--- src/rtl/sky_xu_pkg.sv ---
// Shared types and widths for the XU memory-side blocks.
package sky_xu_pkg;

    localparam int SKY_XLEN = 32;

    typedef enum logic [1:0] {
        IDLE,
        ISSUE,
        WAIT
    } arb_state_t;

    typedef enum logic {
        OWN_FETCH,
        OWN_DATA
    } arb_owner_t;

endpackage

--- src/rtl/sky_mem_arbiter.sv ---
// Single-outstanding memory arbiter between instruction fetch and load/store,
// with data priority and a starvation guard that eventually forces a fetch grant.
module sky_mem_arbiter
    import sky_xu_pkg::*;
#(
    parameter int unsigned STARVE_LIMIT = 4
) (
    input  logic                clk,
    input  logic                reset_n,
    input  logic                if_req,
    input  logic [SKY_XLEN-1:0] if_addr,
    output logic                if_gnt,
    output logic                if_rvalid,
    output logic [SKY_XLEN-1:0] if_rdata,
    input  logic                dm_req,
    input  logic                dm_we,
    input  logic [SKY_XLEN-1:0] dm_addr,
    input  logic [SKY_XLEN-1:0] dm_wdata,
    output logic                dm_gnt,
    output logic                dm_rvalid,
    output logic [SKY_XLEN-1:0] dm_rdata,
    output logic                data_stall,
    output logic                mem_req,
    output logic                mem_we,
    output logic [SKY_XLEN-1:0] mem_addr,
    output logic [SKY_XLEN-1:0] mem_wdata,
    input  logic                mem_ready,
    input  logic                mem_rvalid,
    input  logic [SKY_XLEN-1:0] mem_rdata,
    output logic                busy,
    output logic                proto_err
);

    localparam logic [3:0] LIMIT = 4'(STARVE_LIMIT);

    arb_state_t          state;
    arb_owner_t          owner;
    logic                we_q;
    logic [SKY_XLEN-1:0] addr_q;
    logic [SKY_XLEN-1:0] wdata_q;
    logic [SKY_XLEN-1:0] if_rdata_q;
    logic [SKY_XLEN-1:0] dm_rdata_q;
    logic [3:0]          starve_cnt;
    logic                mem_req_q;
    logic                busy_q;
    logic                proto_q;

    logic idle;
    logic resp;
    logic fetch_win;
    logic data_win;

    always_comb begin
        idle       = (state == IDLE);
        resp       = (state == WAIT) && mem_rvalid;
        // Fetch wins when alone, or when data has won LIMIT times in a row over it.
        fetch_win  = if_req && (!dm_req || (starve_cnt == LIMIT));
        data_win   = dm_req && !fetch_win;
        if_gnt     = idle && fetch_win;
        dm_gnt     = idle && data_win;
        if_rvalid  = resp && (owner == OWN_FETCH);
        dm_rvalid  = resp && (owner == OWN_DATA);
        if_rdata   = if_rvalid ? mem_rdata : if_rdata_q;
        dm_rdata   = dm_rvalid ? mem_rdata : dm_rdata_q;
        data_stall = dm_req || (!idle && (owner == OWN_DATA) && !resp);
        mem_req    = mem_req_q;
        mem_we     = we_q;
        mem_addr   = addr_q;
        mem_wdata  = wdata_q;
        busy       = busy_q;
        proto_err  = proto_q;
    end

    always_ff @(posedge clk or negedge reset_n) begin
        if (!reset_n) begin
            state      <= IDLE;
            owner      <= OWN_FETCH;
            we_q       <= 1'b0;
            addr_q     <= '0;
            wdata_q    <= '0;
            if_rdata_q <= '0;
            dm_rdata_q <= '0;
            starve_cnt <= '0;
            mem_req_q  <= 1'b0;
            busy_q     <= 1'b0;
            proto_q    <= 1'b0;
        end else begin
            if (mem_rvalid && (state != WAIT)) proto_q <= 1'b1;
            if (if_rvalid) if_rdata_q <= mem_rdata;
            if (dm_rvalid) dm_rdata_q <= mem_rdata;

            case (state)
                IDLE: begin
                    if (!if_req || fetch_win) begin
                        starve_cnt <= '0;
                    end else if (data_win && (starve_cnt != 4'hF)) begin
                        starve_cnt <= starve_cnt + 4'd1;
                    end
                    if (fetch_win || data_win) begin
                        owner     <= fetch_win ? OWN_FETCH : OWN_DATA;
                        we_q      <= fetch_win ? 1'b0 : dm_we;
                        addr_q    <= fetch_win ? if_addr : dm_addr;
                        wdata_q   <= fetch_win ? '0 : dm_wdata;
                        state     <= ISSUE;
                        mem_req_q <= 1'b1;
                        busy_q    <= 1'b1;
                    end
                end
                ISSUE: begin
                    if (mem_ready) begin
                        state     <= WAIT;
                        mem_req_q <= 1'b0;
                    end
                end
                WAIT: begin
                    if (mem_rvalid) begin
                        state  <= IDLE;
                        busy_q <= 1'b0;
                    end
                end
                default: begin
                    state     <= IDLE;
                    mem_req_q <= 1'b0;
                    busy_q    <= 1'b0;
                end
            endcase
        end
    end

endmodule

--- config.mk ---
export PLATFORM = ihp-sg13g2
export DESIGN_NAME = sky_mem_arbiter
export DESIGN_NICKNAME = d
export VERILOG_FILES = /design/src/rtl/sky_xu_pkg.sv /design/src/rtl/sky_mem_arbiter.sv
export SDC_FILE = /design/constraint.sdc
export NUM_CORES = 1
export LEC_CHECK = 0
export BUFFER_PORTS_ARGS = -buffer_cell sg13g2_buf_4
export CORE_ASPECT_RATIO = 1.4
export CORE_MARGIN = 35
export CORE_UTILIZATION = 54
export DETAILED_ROUTE_END_ITERATION = 8
export PLACE_DENSITY = 0.91
export SLEW_MARGIN = 20
export SYNTH_ARGS = -nofsm -noshare
export SYNTH_HDL_FRONTEND = slang
export SYNTH_SLANG_ARGS = --single-unit
--- constraint.sdc ---
create_clock -name clk -period 2.9 [get_ports clk]
set_input_delay 0.145 -clock clk [delete_from_list [all_inputs] [get_ports clk]]
set_output_delay 0.145 -clock clk [all_outputs]
set_load 0.005 [all_outputs]
==> flow_summary.yaml, run 1 <==
die:
  design.die.area_um2: 46300
  coreArea_um2: 20280
  initial_core_util: 0.5560
  die_y_um: 241.0
  placementRows: 44
  well_tap_count: 0
  io_pins: 272
  die_w_um: 192.1
yosys:
  synthCells: 530
  top_flip_flop_cell_by_instance_count_after_synthesis: "dfrbpq_1"
  synth_cell_types: 24
  synth.cell_area_um2: 11270
  most_area_hungry_cell_type_in_the_yosys_netlist: "dfrbpq_1"
  synth_area_per_cell_um2: 21.27
  ys.warnings.count: 1
  syn-num-nets: 665
  netlist_top_cells_area: "dfrbpq_1 (60%), mux2_1 (10%), o21ai_1 (8.4%)"
  seq_area_frac_synth: 0.6040
  synth-seq-cells: 139
  most_frequently_used_cell_type_in_the_post_synthesis_netlist: "dfrbpq_1"
  synth_top_cell_area_share: 0.6040
  synth_top_cells_by_count: "dfrbpq_1 (139), o21ai_1 (104), mux2_1 (65)"
timing:
  timing_worst_slew_pin_value_ns: 0.3264
  fin_skew_ns: 0.01123
  setup-tns-final_ns: 0
  post-route-min-period_ns: 2.051
  relSlewSlack: 0.8698
  maxSlewViolCount: 0
  setup_slack_ns: 0.8491
  grt_setup_unrepaired: "no"
  fmax_mhz: 487.6
  setup_viol: 0
  number_of_max_fanout_violations_in_the_final_report: 1
  hold_viol_final: 0
  timing.final.crit_share: 0.7072
placed_design:
  dp_slack_ns: 1.172
  place_hpwl_um: 27430
  finalWeightedCongestion: 0.6157
  port_buffers: 271
power:
  peakVddDrop_mv: 7.658
  power.density_nw_per_um2: 514.5
  power.leakage_nw: 377.0
final_layout:
  drive_gt1_frac: 0.3313
  num_antenna_cells: 0
  design.final.nets: 1113
  flow.area_growth_from_synthesis_pct: 60.97
global_route:
  grt_start_max_net_pins: 17
  track_usage: 0.1171
  grt-busiest-layer: "Metal2"
  grt_antenna_before_repair: 0
  globalRoute.totalOverflow: 0
  metal3_track_demand_over_resource_in_global_routing: 0.1678
  use_metal2: 0.3049
  grt_metal4_use: 0.01021
  wire_length_of_the_first_global_routing_pass_um: 58140
  first_global_vias: 6391
clock_network:
  clk-insertion-delay-late_ns: 0.37
  htreeDepth: 5
  cts_buffer_depth: 3
  cts_tree: "built"
  tritoncts.num_buffers: 49
  root_cell_of_the_clock_tree: "buf_8"
  clkSlewWorstSetupHoldPaths_ns: 0.02
  clock_sink_count: 139
outcome:
  status: "finished, violations left"
  failed_checks: "fanout limit"
drt:
  drt-total-wl_um: 42710
  route.antenna.remaining_nets: 0
  vias: 6591
  vias_per_cell: 6.678
  drc: 0
  metal4_length_um: 3020
  drt-metal2-wl_um: 22170
  routed-wl-metal3_um: 17520
  dr.first_iter.drc_count: 586
  drt-wirelength-per-cell_um: 43.28
  drt_first_pass_iters: 5
critical_path:
  crit_chain: "nor2b_2 > nand2_1 > nor2_2 > buf_1 > buf_1 > mux2_1 > buf_4"
  worstPathArrival_ns: 1.91
  critical_path.endpoint_type: "output pin"
  critical_path_class: "flop to output pin"
  crit_path_start_kind: "flop"
  cp.required_ns: 2.76
  path_common_cell: "buf_1"
  critical_path.slowest_cell: "buf_1"
  cp_max_fo: 8
  worst-r2r-setup-slack_ns: 1.03
  timing.critical_path.slowest_cell_delay_ns: 0.28
hold_path:
  hold_path.class: "primary input to flop"
flow_run:
  cap_viol_max_count: 0
## kinds of logic after synthesis
| group | count (synthesis) | synth area share |
|---|---|---|
| compound gates | 145 | 0.1227 |
| buf+inv | 87 | 0.08852 |
| flops | 139 | 0.6040 |
| mux | 65 | 0.1046 |
| simple gates | 94 | 0.08015 |
## metrics by stage
step | cells | total power, W | hold slack (ns) | util | instance area [um2]
final | 987 | 0.009338 | 0.01988 | 0.8950 | 18150
after CTS | 984 | 0.009087 | 0.0003228 | 0.8926 | 18100
after global placement | 828 | 0.006516 | 0.2757 | 0.7382 | 14970
after detailed placement | 828 | 0.006627 | 0.2844 | 0.7382 | 14970
after floorplan | 530 | 0.005148 | 0.2420 | - | 11270
after global routing | 987 | 0.009648 | 0.009895 | 0.8950 | 18150
## layout make-up
class / instances / area, um2
flip-flops and latches: 139 / 6809
repair buffers: 444 / 6089
multi-input cells: 304 / 3467
fillers: 463 / 2128
clock buffers: 49 / 1504
inverters: 40 / 219.5
clock inverters: 11 / 59.88
## critical path: cells and delay by family (launching register included)
kind / cells / cell delay, ns
buf+inv: 3 / 0.64
flops: 1 / 0.23
mux: 1 / 0.24
simple gates: 3 / 0.44
## report_power, final
part           internal [W]  switching, W
registers           0.00382      0.000347
clock network       0.00165      0.000749
logic               0.00147       0.00131
## flip-flops by register name (all words and copies together), names as in the netlist, 2 cells and up
register,flops
if_rdata_q,32
mem_addr,32
state,2
dm_rdata_q,32
mem_wdata,32
starve_cnt,4
## layout by cell type (no fill, tap or decap)
master / count
buf_1: 73
nor2_1: 5
buf_4: 271
nor2_2: 2
mux2_1: 65
o21ai_1: 104
nor2b_1: 3
nand3_1: 2
inv_1: 50
and3_1: 33
or2_1: 2
a22oi_1: 33
buf_8: 33
buf_2: 1
dlygate4sd3_1: 99
nand2b_1: 2
nand2_1: 41
a21oi_2: 1
nor2b_2: 2
a21o_1: 1
inv_2: 1
a21oi_1: 6
dfrbpq_1: 139
buf_16: 16
nand4_1: 2
## final timing paths
check,cells past startpoint,startpoint,end
min in group asynchronous,2,reset_n,if_rdata_q[18]
worst min register to register,2,mem_wdata[9],mem_wdata[9]
max in group asynchronous,6,reset_n,if_rdata_q[6]
worst max register to register,8,state[0],mem_wdata[16]
worst min-delay path,3,mem_ready,mem_req
worst max-delay path,7,state[1],if_rdata[11]
## routing by layer
layer | up-vias | part of all wire
Metal1 | 2851 | -
Metal2 | 3306 | 0.52
Metal3 | 430 | 0.41
Metal4 | 4 | 0.071
Metal5 | - | 0.00021
## what timing repair did
action / in CTS / in global routing
hold buffers: 96 / 3
resized for setup: 0 / 0
hold endpoints to repair: 116 / 5
setup buffers: 0 / 0
No activity file was read; power rests on OpenSTA's default activity.
==> run 2: changes to the inputs <==
--- a/config.mk
+++ b/config.mk
@@ -8,9 +8,9 @@
 export BUFFER_PORTS_ARGS = -buffer_cell sg13g2_buf_4
 export CORE_ASPECT_RATIO = 1.4
 export CORE_MARGIN = 35
-export CORE_UTILIZATION = 54
+export CORE_UTILIZATION = 50
 export DETAILED_ROUTE_END_ITERATION = 8
-export PLACE_DENSITY = 0.91
+export PLACE_DENSITY = 0.86
 export SLEW_MARGIN = 20
 export SYNTH_ARGS = -nofsm -noshare
 export SYNTH_HDL_FRONTEND = slang
==> constraint.sdc (replaced) <==
create_clock -name clk -period 2.1 [get_ports clk]
set_input_delay 0.105 -clock clk [delete_from_list [all_inputs] [get_ports clk]]
set_output_delay 0.105 -clock clk [all_outputs]
set_load 0.005 [all_outputs]
==> run 2 against run 1 <==
Against the previous run: the flow still finishes with violations (fanout limit); core utilization decreased by 6.5 points; via count decreased by 2.3%; flip-flop and latch count unchanged; total power rose by 37%; register-to-register slack worse by 0.74 ns; clock skew grew 0.0056 ns; highest routed layer unchanged.
==> flow_summary.yaml, run 2 (synthesis gave the netlist of run 1 again) <==
outcome:
  status: "finished, violations left"
  failed_checks: "fanout limit"
critical_path:
  critical_path.endpoint_type: "output pin"
  cp_max_fo: 8
  timing.critical_path.slowest_cell_delay_ns: 0.25
  reg2reg_to: "mem_addr[28]"
  critical_path.slowest_cell: "buf_1"
  crit_chain: "nor2b_2 > nand2_1 > nor2_2 > buf_2 > buf_1 > mux2_1 > buf_4"
  worstSetupEndpoint: "if_rdata[15]"
  cp.required_ns: 2.00
  critical_path_class: "flop to output pin"
  worstPathArrival_ns: 1.78
  crit_path_start_kind: "flop"
  r2r-start: "state[0]"
  worstSetupStartpoint: "state[1]"
  rr_worst_depth: 7
  worst-r2r-setup-slack_ns: 0.29
die:
  well_tap_count: 0
  coreArea_um2: 22030
  die_y_um: 247.7
  design.die.area_um2: 48770
  io_pins: 272
  die_w_um: 196.9
  placementRows: 46
  initial_core_util: 0.5117
drt:
  dr.first_iter.drc_count: 606
  drc: 0
  vias_per_cell: 6.439
  drt_first_pass_iters: 5
  drt-wirelength-per-cell_um: 40.78
  drt-total-wl_um: 40780
  route.antenna.remaining_nets: 0
  vias: 6439
timing:
  fmax_mhz: 531.0
  hold_viol_final: 0
  grt_setup_unrepaired: "no"
  number_of_max_fanout_violations_in_the_final_report: 1
  post-route-min-period_ns: 1.883
  setup-tns-final_ns: 0
  setup_viol: 0
  relSlewSlack: 0.8276
  maxSlewViolCount: 0
  timing.final.crit_share: 0.8968
  fin_skew_ns: 0.01683
  setup_slack_ns: 0.2167
  timing_worst_slew_pin_value_ns: 0.4323
clock_network:
  htreeDepth: 5
  clock_sink_count: 139
  cts_buffer_depth: 3
  cts_tree: "built"
  postCtsSetupBuffers: 0
  postCtsResizedCells: 0
  clkSlewWorstSetupHoldPaths_ns: 0.03
  clk-insertion-delay-late_ns: 0.37
  tritoncts.num_buffers: 49
  cts_hold_buffers: 102
  root_cell_of_the_clock_tree: "buf_8"
placed_design:
  dp_slack_ns: 0.6130
  place_hpwl_um: 27930
  port_buffers: 271
  finalWeightedCongestion: 0.6069
global_route:
  first_global_vias: 6427
  wire_length_of_the_first_global_routing_pass_um: 57230
  globalRoute.totalOverflow: 0
  track_usage: 0.1082
  grt_antenna_before_repair: 0
  grt_start_max_net_pins: 17
power:
  power.leakage_nw: 481.5
  power.density_nw_per_um2: 698.5
  peakVddDrop_mv: 18.52
final_layout:
  drive_gt1_frac: 0.3290
  most_frequent_cells_in_the_layout: "buf_4 (271), dfrbpq_1 (139), o21ai_1 (104)"
  flow.area_growth_from_synthesis_pct: 62.29
  design.final.nets: 1126
  num_antenna_cells: 0
  most_common_cell_after_layout_fill_and_taps_aside: "buf_4"
  filler_cell_count: 587
  multi_input_comb_area_um2: 3467
  area.sequential_um2: 6809
flow_run:
  cap_viol_max_count: 0
hold_path:
  hold_path.class: "primary input to flop"
==> run 2: power breakdown <==
part / switching (W) / internal (W)
Combinational: 0.00170 / 0.00208
Clock: 0.00101 / 0.00227
Sequential: 0.000444 / 0.00527
Total: 0.00316 / 0.00963
==> run 2: area by class of cell <==
cell class | instances | share of cell area
Clock buffer | 49 | 0.08220
Clock inverter | 11 | 0.003272
Inverter | 40 | 0.01200
Multi-Input combinational cell | 304 | 0.1895
Sequential cell | 139 | 0.3721
Timing Repair Buffer | 457 | 0.3409
==> run 2: how the worst min path moves through the flow <==
stage,from,to,slack [ns],cells after the start
3_5_place_dp,proto_err,proto_err,0.28,1
6_report,if_addr[4],mem_addr[4],0.02,4
3_3_place_gp,mem_wdata[28],mem_wdata[28],0.28,2
4_1_cts,if_addr[16],mem_addr[16],0.003,4
5_1_grt,if_addr[4],mem_addr[4],0.01,4
2_1_floorplan,reset_n,busy,0.20,0
==> run 2: through the flow <==
| step | power, W | cell area, um2 | util | std cells | hold slack, ns |
|---|---|---|---|---|---|
| floorplan | 0.007110 | 11270 | - | 530 | 0.2020 |
| global placement | 0.009027 | 15050 | 0.6831 | 837 | 0.2769 |
| detailed placement | 0.009183 | 15050 | 0.6831 | 837 | 0.2808 |
| CTS | 0.01260 | 18280 | 0.8297 | 999 | 0.003052 |
| global route | 0.01329 | 18300 | 0.8305 | 1000 | 0.01074 |
| finish | 0.01278 | 18300 | 0.8305 | 1000 | 0.02247 |
==> run 2: metal layers <==
metal	GRT usage	wire, um
Metal5	0	11
Metal4	0.01209	3451
Metal3	0.1540	16780
Metal2	0.2813	20540
==> run 2: critical path, delay by kind of cell (launching register included) <==
kind	cells	cell delay, ns
buffers and inverters	3	0.52
flip-flops	1	0.23
multiplexers	1	0.25
AND/OR/NAND/NOR	3	0.41
==> run 3: changes to the inputs <==
--- a/config.mk
+++ b/config.mk
@@ -8,9 +8,9 @@
 export BUFFER_PORTS_ARGS = -buffer_cell sg13g2_buf_4
 export CORE_ASPECT_RATIO = 1.4
 export CORE_MARGIN = 35
-export CORE_UTILIZATION = 50
+export CORE_UTILIZATION = 45
 export DETAILED_ROUTE_END_ITERATION = 8
-export PLACE_DENSITY = 0.86
+export PLACE_DENSITY = 0.81
 export SLEW_MARGIN = 20
 export SYNTH_ARGS = -nofsm -noshare
 export SYNTH_HDL_FRONTEND = slang
==> constraint.sdc (replaced) <==
create_clock -name clk -period 1.6 [get_ports clk]
set_input_delay 0.08 -clock clk [delete_from_list [all_inputs] [get_ports clk]]
set_output_delay 0.08 -clock clk [all_outputs]
set_load 0.005 [all_outputs]
==> run 3 against run 2 <==
Against the previous run: the run still ends with fanout limit unresolved; die area is 7.5% higher; largest power group unchanged; critical path type is now flop to flop; sequential power is 31% higher; register-to-register slack worse by 0.24 ns.
==> flow_summary.yaml, run 3 (synthesis gave the netlist of run 1 again) <==
outcome:
  failed_checks: "fanout limit"
  status: "finished, violations left"
drt:
  route.antenna.remaining_nets: 0
  drt-total-wl_um: 41020
  drc: 0
  vias_per_cell: 6.301
  drt-wirelength-per-cell_um: 39.67
  drt_first_pass_iters: 4
  vias: 6515
  dr.first_iter.drc_count: 534
clock_network:
  tritoncts.num_buffers: 49
  root_cell_of_the_clock_tree: "buf_8"
  cts_tree: "built"
  cts_buffer_depth: 3
  clkSlewWorstSetupHoldPaths_ns: 0.03
  clk-insertion-delay-late_ns: 0.36
  clock_sink_count: 139
  htreeDepth: 5
timing:
  setup-tns-final_ns: 0
  post-route-min-period_ns: 1.550
  relSlewSlack: 0.8959
  fmax_mhz: 645.0
  hold_viol_final: 0
  maxSlewViolCount: 0
  timing_worst_slew_pin_value_ns: 0.2610
  number_of_max_fanout_violations_in_the_final_report: 1
  setup_viol: 0
  timing.final.crit_share: 0.9690
  fin_skew_ns: 0.01019
final_layout:
  stdcell_area_um2: 18820
  flow.area_growth_from_synthesis_pct: 66.95
  finalCoreUtilization: 0.7774
  drive_gt1_frac: 0.3385
  design.final.nets: 1160
  most_common_cell_after_layout_fill_and_taps_aside: "buf_4"
  most_frequent_cells_in_the_layout: "buf_4 (277), dfrbpq_1 (137), dlygate4sd3_1 (124)"
  num_antenna_cells: 0
placed_design:
  finalWeightedCongestion: 0.6050
  postPlaceCellArea_um2: 15100
  port_buffers: 271
  place_hpwl_um: 28180
power:
  peakVddDrop_mv: 22.83
  power.leakage_nw: 586.0
  power.density_nw_per_um2: 901.0
  finalPower_w: 0.01696
critical_path:
  r2r-start: "starve_cnt[2]"
  worstSetupStartpoint: "starve_cnt[2]"
  critical_path.endpoint_type: "flop"
  crit_path_start_kind: "flop"
  cp_max_fo: 7
  cp.required_ns: 1.85
  crit_chain: "nor2b_2 > a21oi_2 > buf_2 > buf_1 > buf_1 > o21ai_1 > o21ai_1 > dlygate4sd3_1"
  critical_path_class: "flop to flop"
  worstPathArrival_ns: 1.80
  worst-r2r-setup-slack_ns: 0.05
  critical_path.slowest_cell: "dlygate4sd3_1"
  timing.critical_path.slowest_cell_delay_ns: 0.39
die:
  placementRows: 48
  design.die.area_um2: 52430
  die_w_um: 203.8
  die_y_um: 257.3
  initial_core_util: 0.4657
  coreArea_um2: 24210
  well_tap_count: 0
  io_pins: 272
global_route:
  first_global_vias: 6616
  grt_start_max_net_pins: 17
  globalRoute.totalOverflow: 0
  wire_length_of_the_first_global_routing_pass_um: 57640
  grt_antenna_before_repair: 0
  track_usage: 0.1009
flow_run:
  cap_viol_max_count: 0
hold_path:
  worst_hold_startpoint: "if_addr[6]"
  hold_path.class: "primary input to flop"
## run 3: metal layers
layer	GRT usage	vias up	share of wire	routed length, um
Metal1	-	2957	-	-
Metal2	0.2582	3126	0.51	20830
Metal3	0.1466	424	0.41	16970
Metal4	0.01262	8	0.078	3198
Metal5	0	-	0.00056	23
## run 3: stage by stage
step                worst slack, ns  hold slack, ns  cells
finish                      0.04963         0.02646   1034
global route              -0.009123         0.01030   1034
CTS                        0.002835       0.0007105   1028
detailed placement           0.2897          0.2560    841
global placement             0.3698          0.2546    841
floorplan                    0.6373          0.1770    530
## run 3: path summary, 6_finish.rpt
kind,end,cells past startpoint
max,mem_addr[24],8
min,mem_addr[6],4
max reg2reg,mem_addr[24],8
min reg2reg,mem_wdata[11],2
max in group asynchronous,starve_cnt[2],3
min in group asynchronous,mem_addr[18],2
## run 3: timing repair
action | in CTS | in global routing
endpoints found under the setup margin | 43 | 66
hold buffers | 124 | 0
pin swaps | 1 | 2
gates resized for setup | 4 | 5
setup buffers | 3 | 6
hold endpoints to repair | 135 | 0
## run 3: layout make-up
| cell class | count | area [um2] |
|---|---|---|
| clock buffers | 49 | 1504 |
| repair buffers | 491 | 6753 |
| fillers | 767 | 5389 |
| clock inverters | 11 | 59.88 |
| multi-input cells | 304 | 3473 |
| inverters | 40 | 219.5 |
| flip-flops and latches | 139 | 6813 |
## run 3: critical path: cells and delay by family (launching register included)
kind | cells | cell delay (ns)
compound gates | 3 | 0.31
buf+inv | 4 | 0.74
flops | 1 | 0.22
simple gates | 1 | 0.16
## run 3: report_power, final
group	switching [W]	internal, W
sequential	0.000553	0.00692
clock	0.00128	0.00298
combinational	0.00228	0.00293
total	0.00412	0.0128
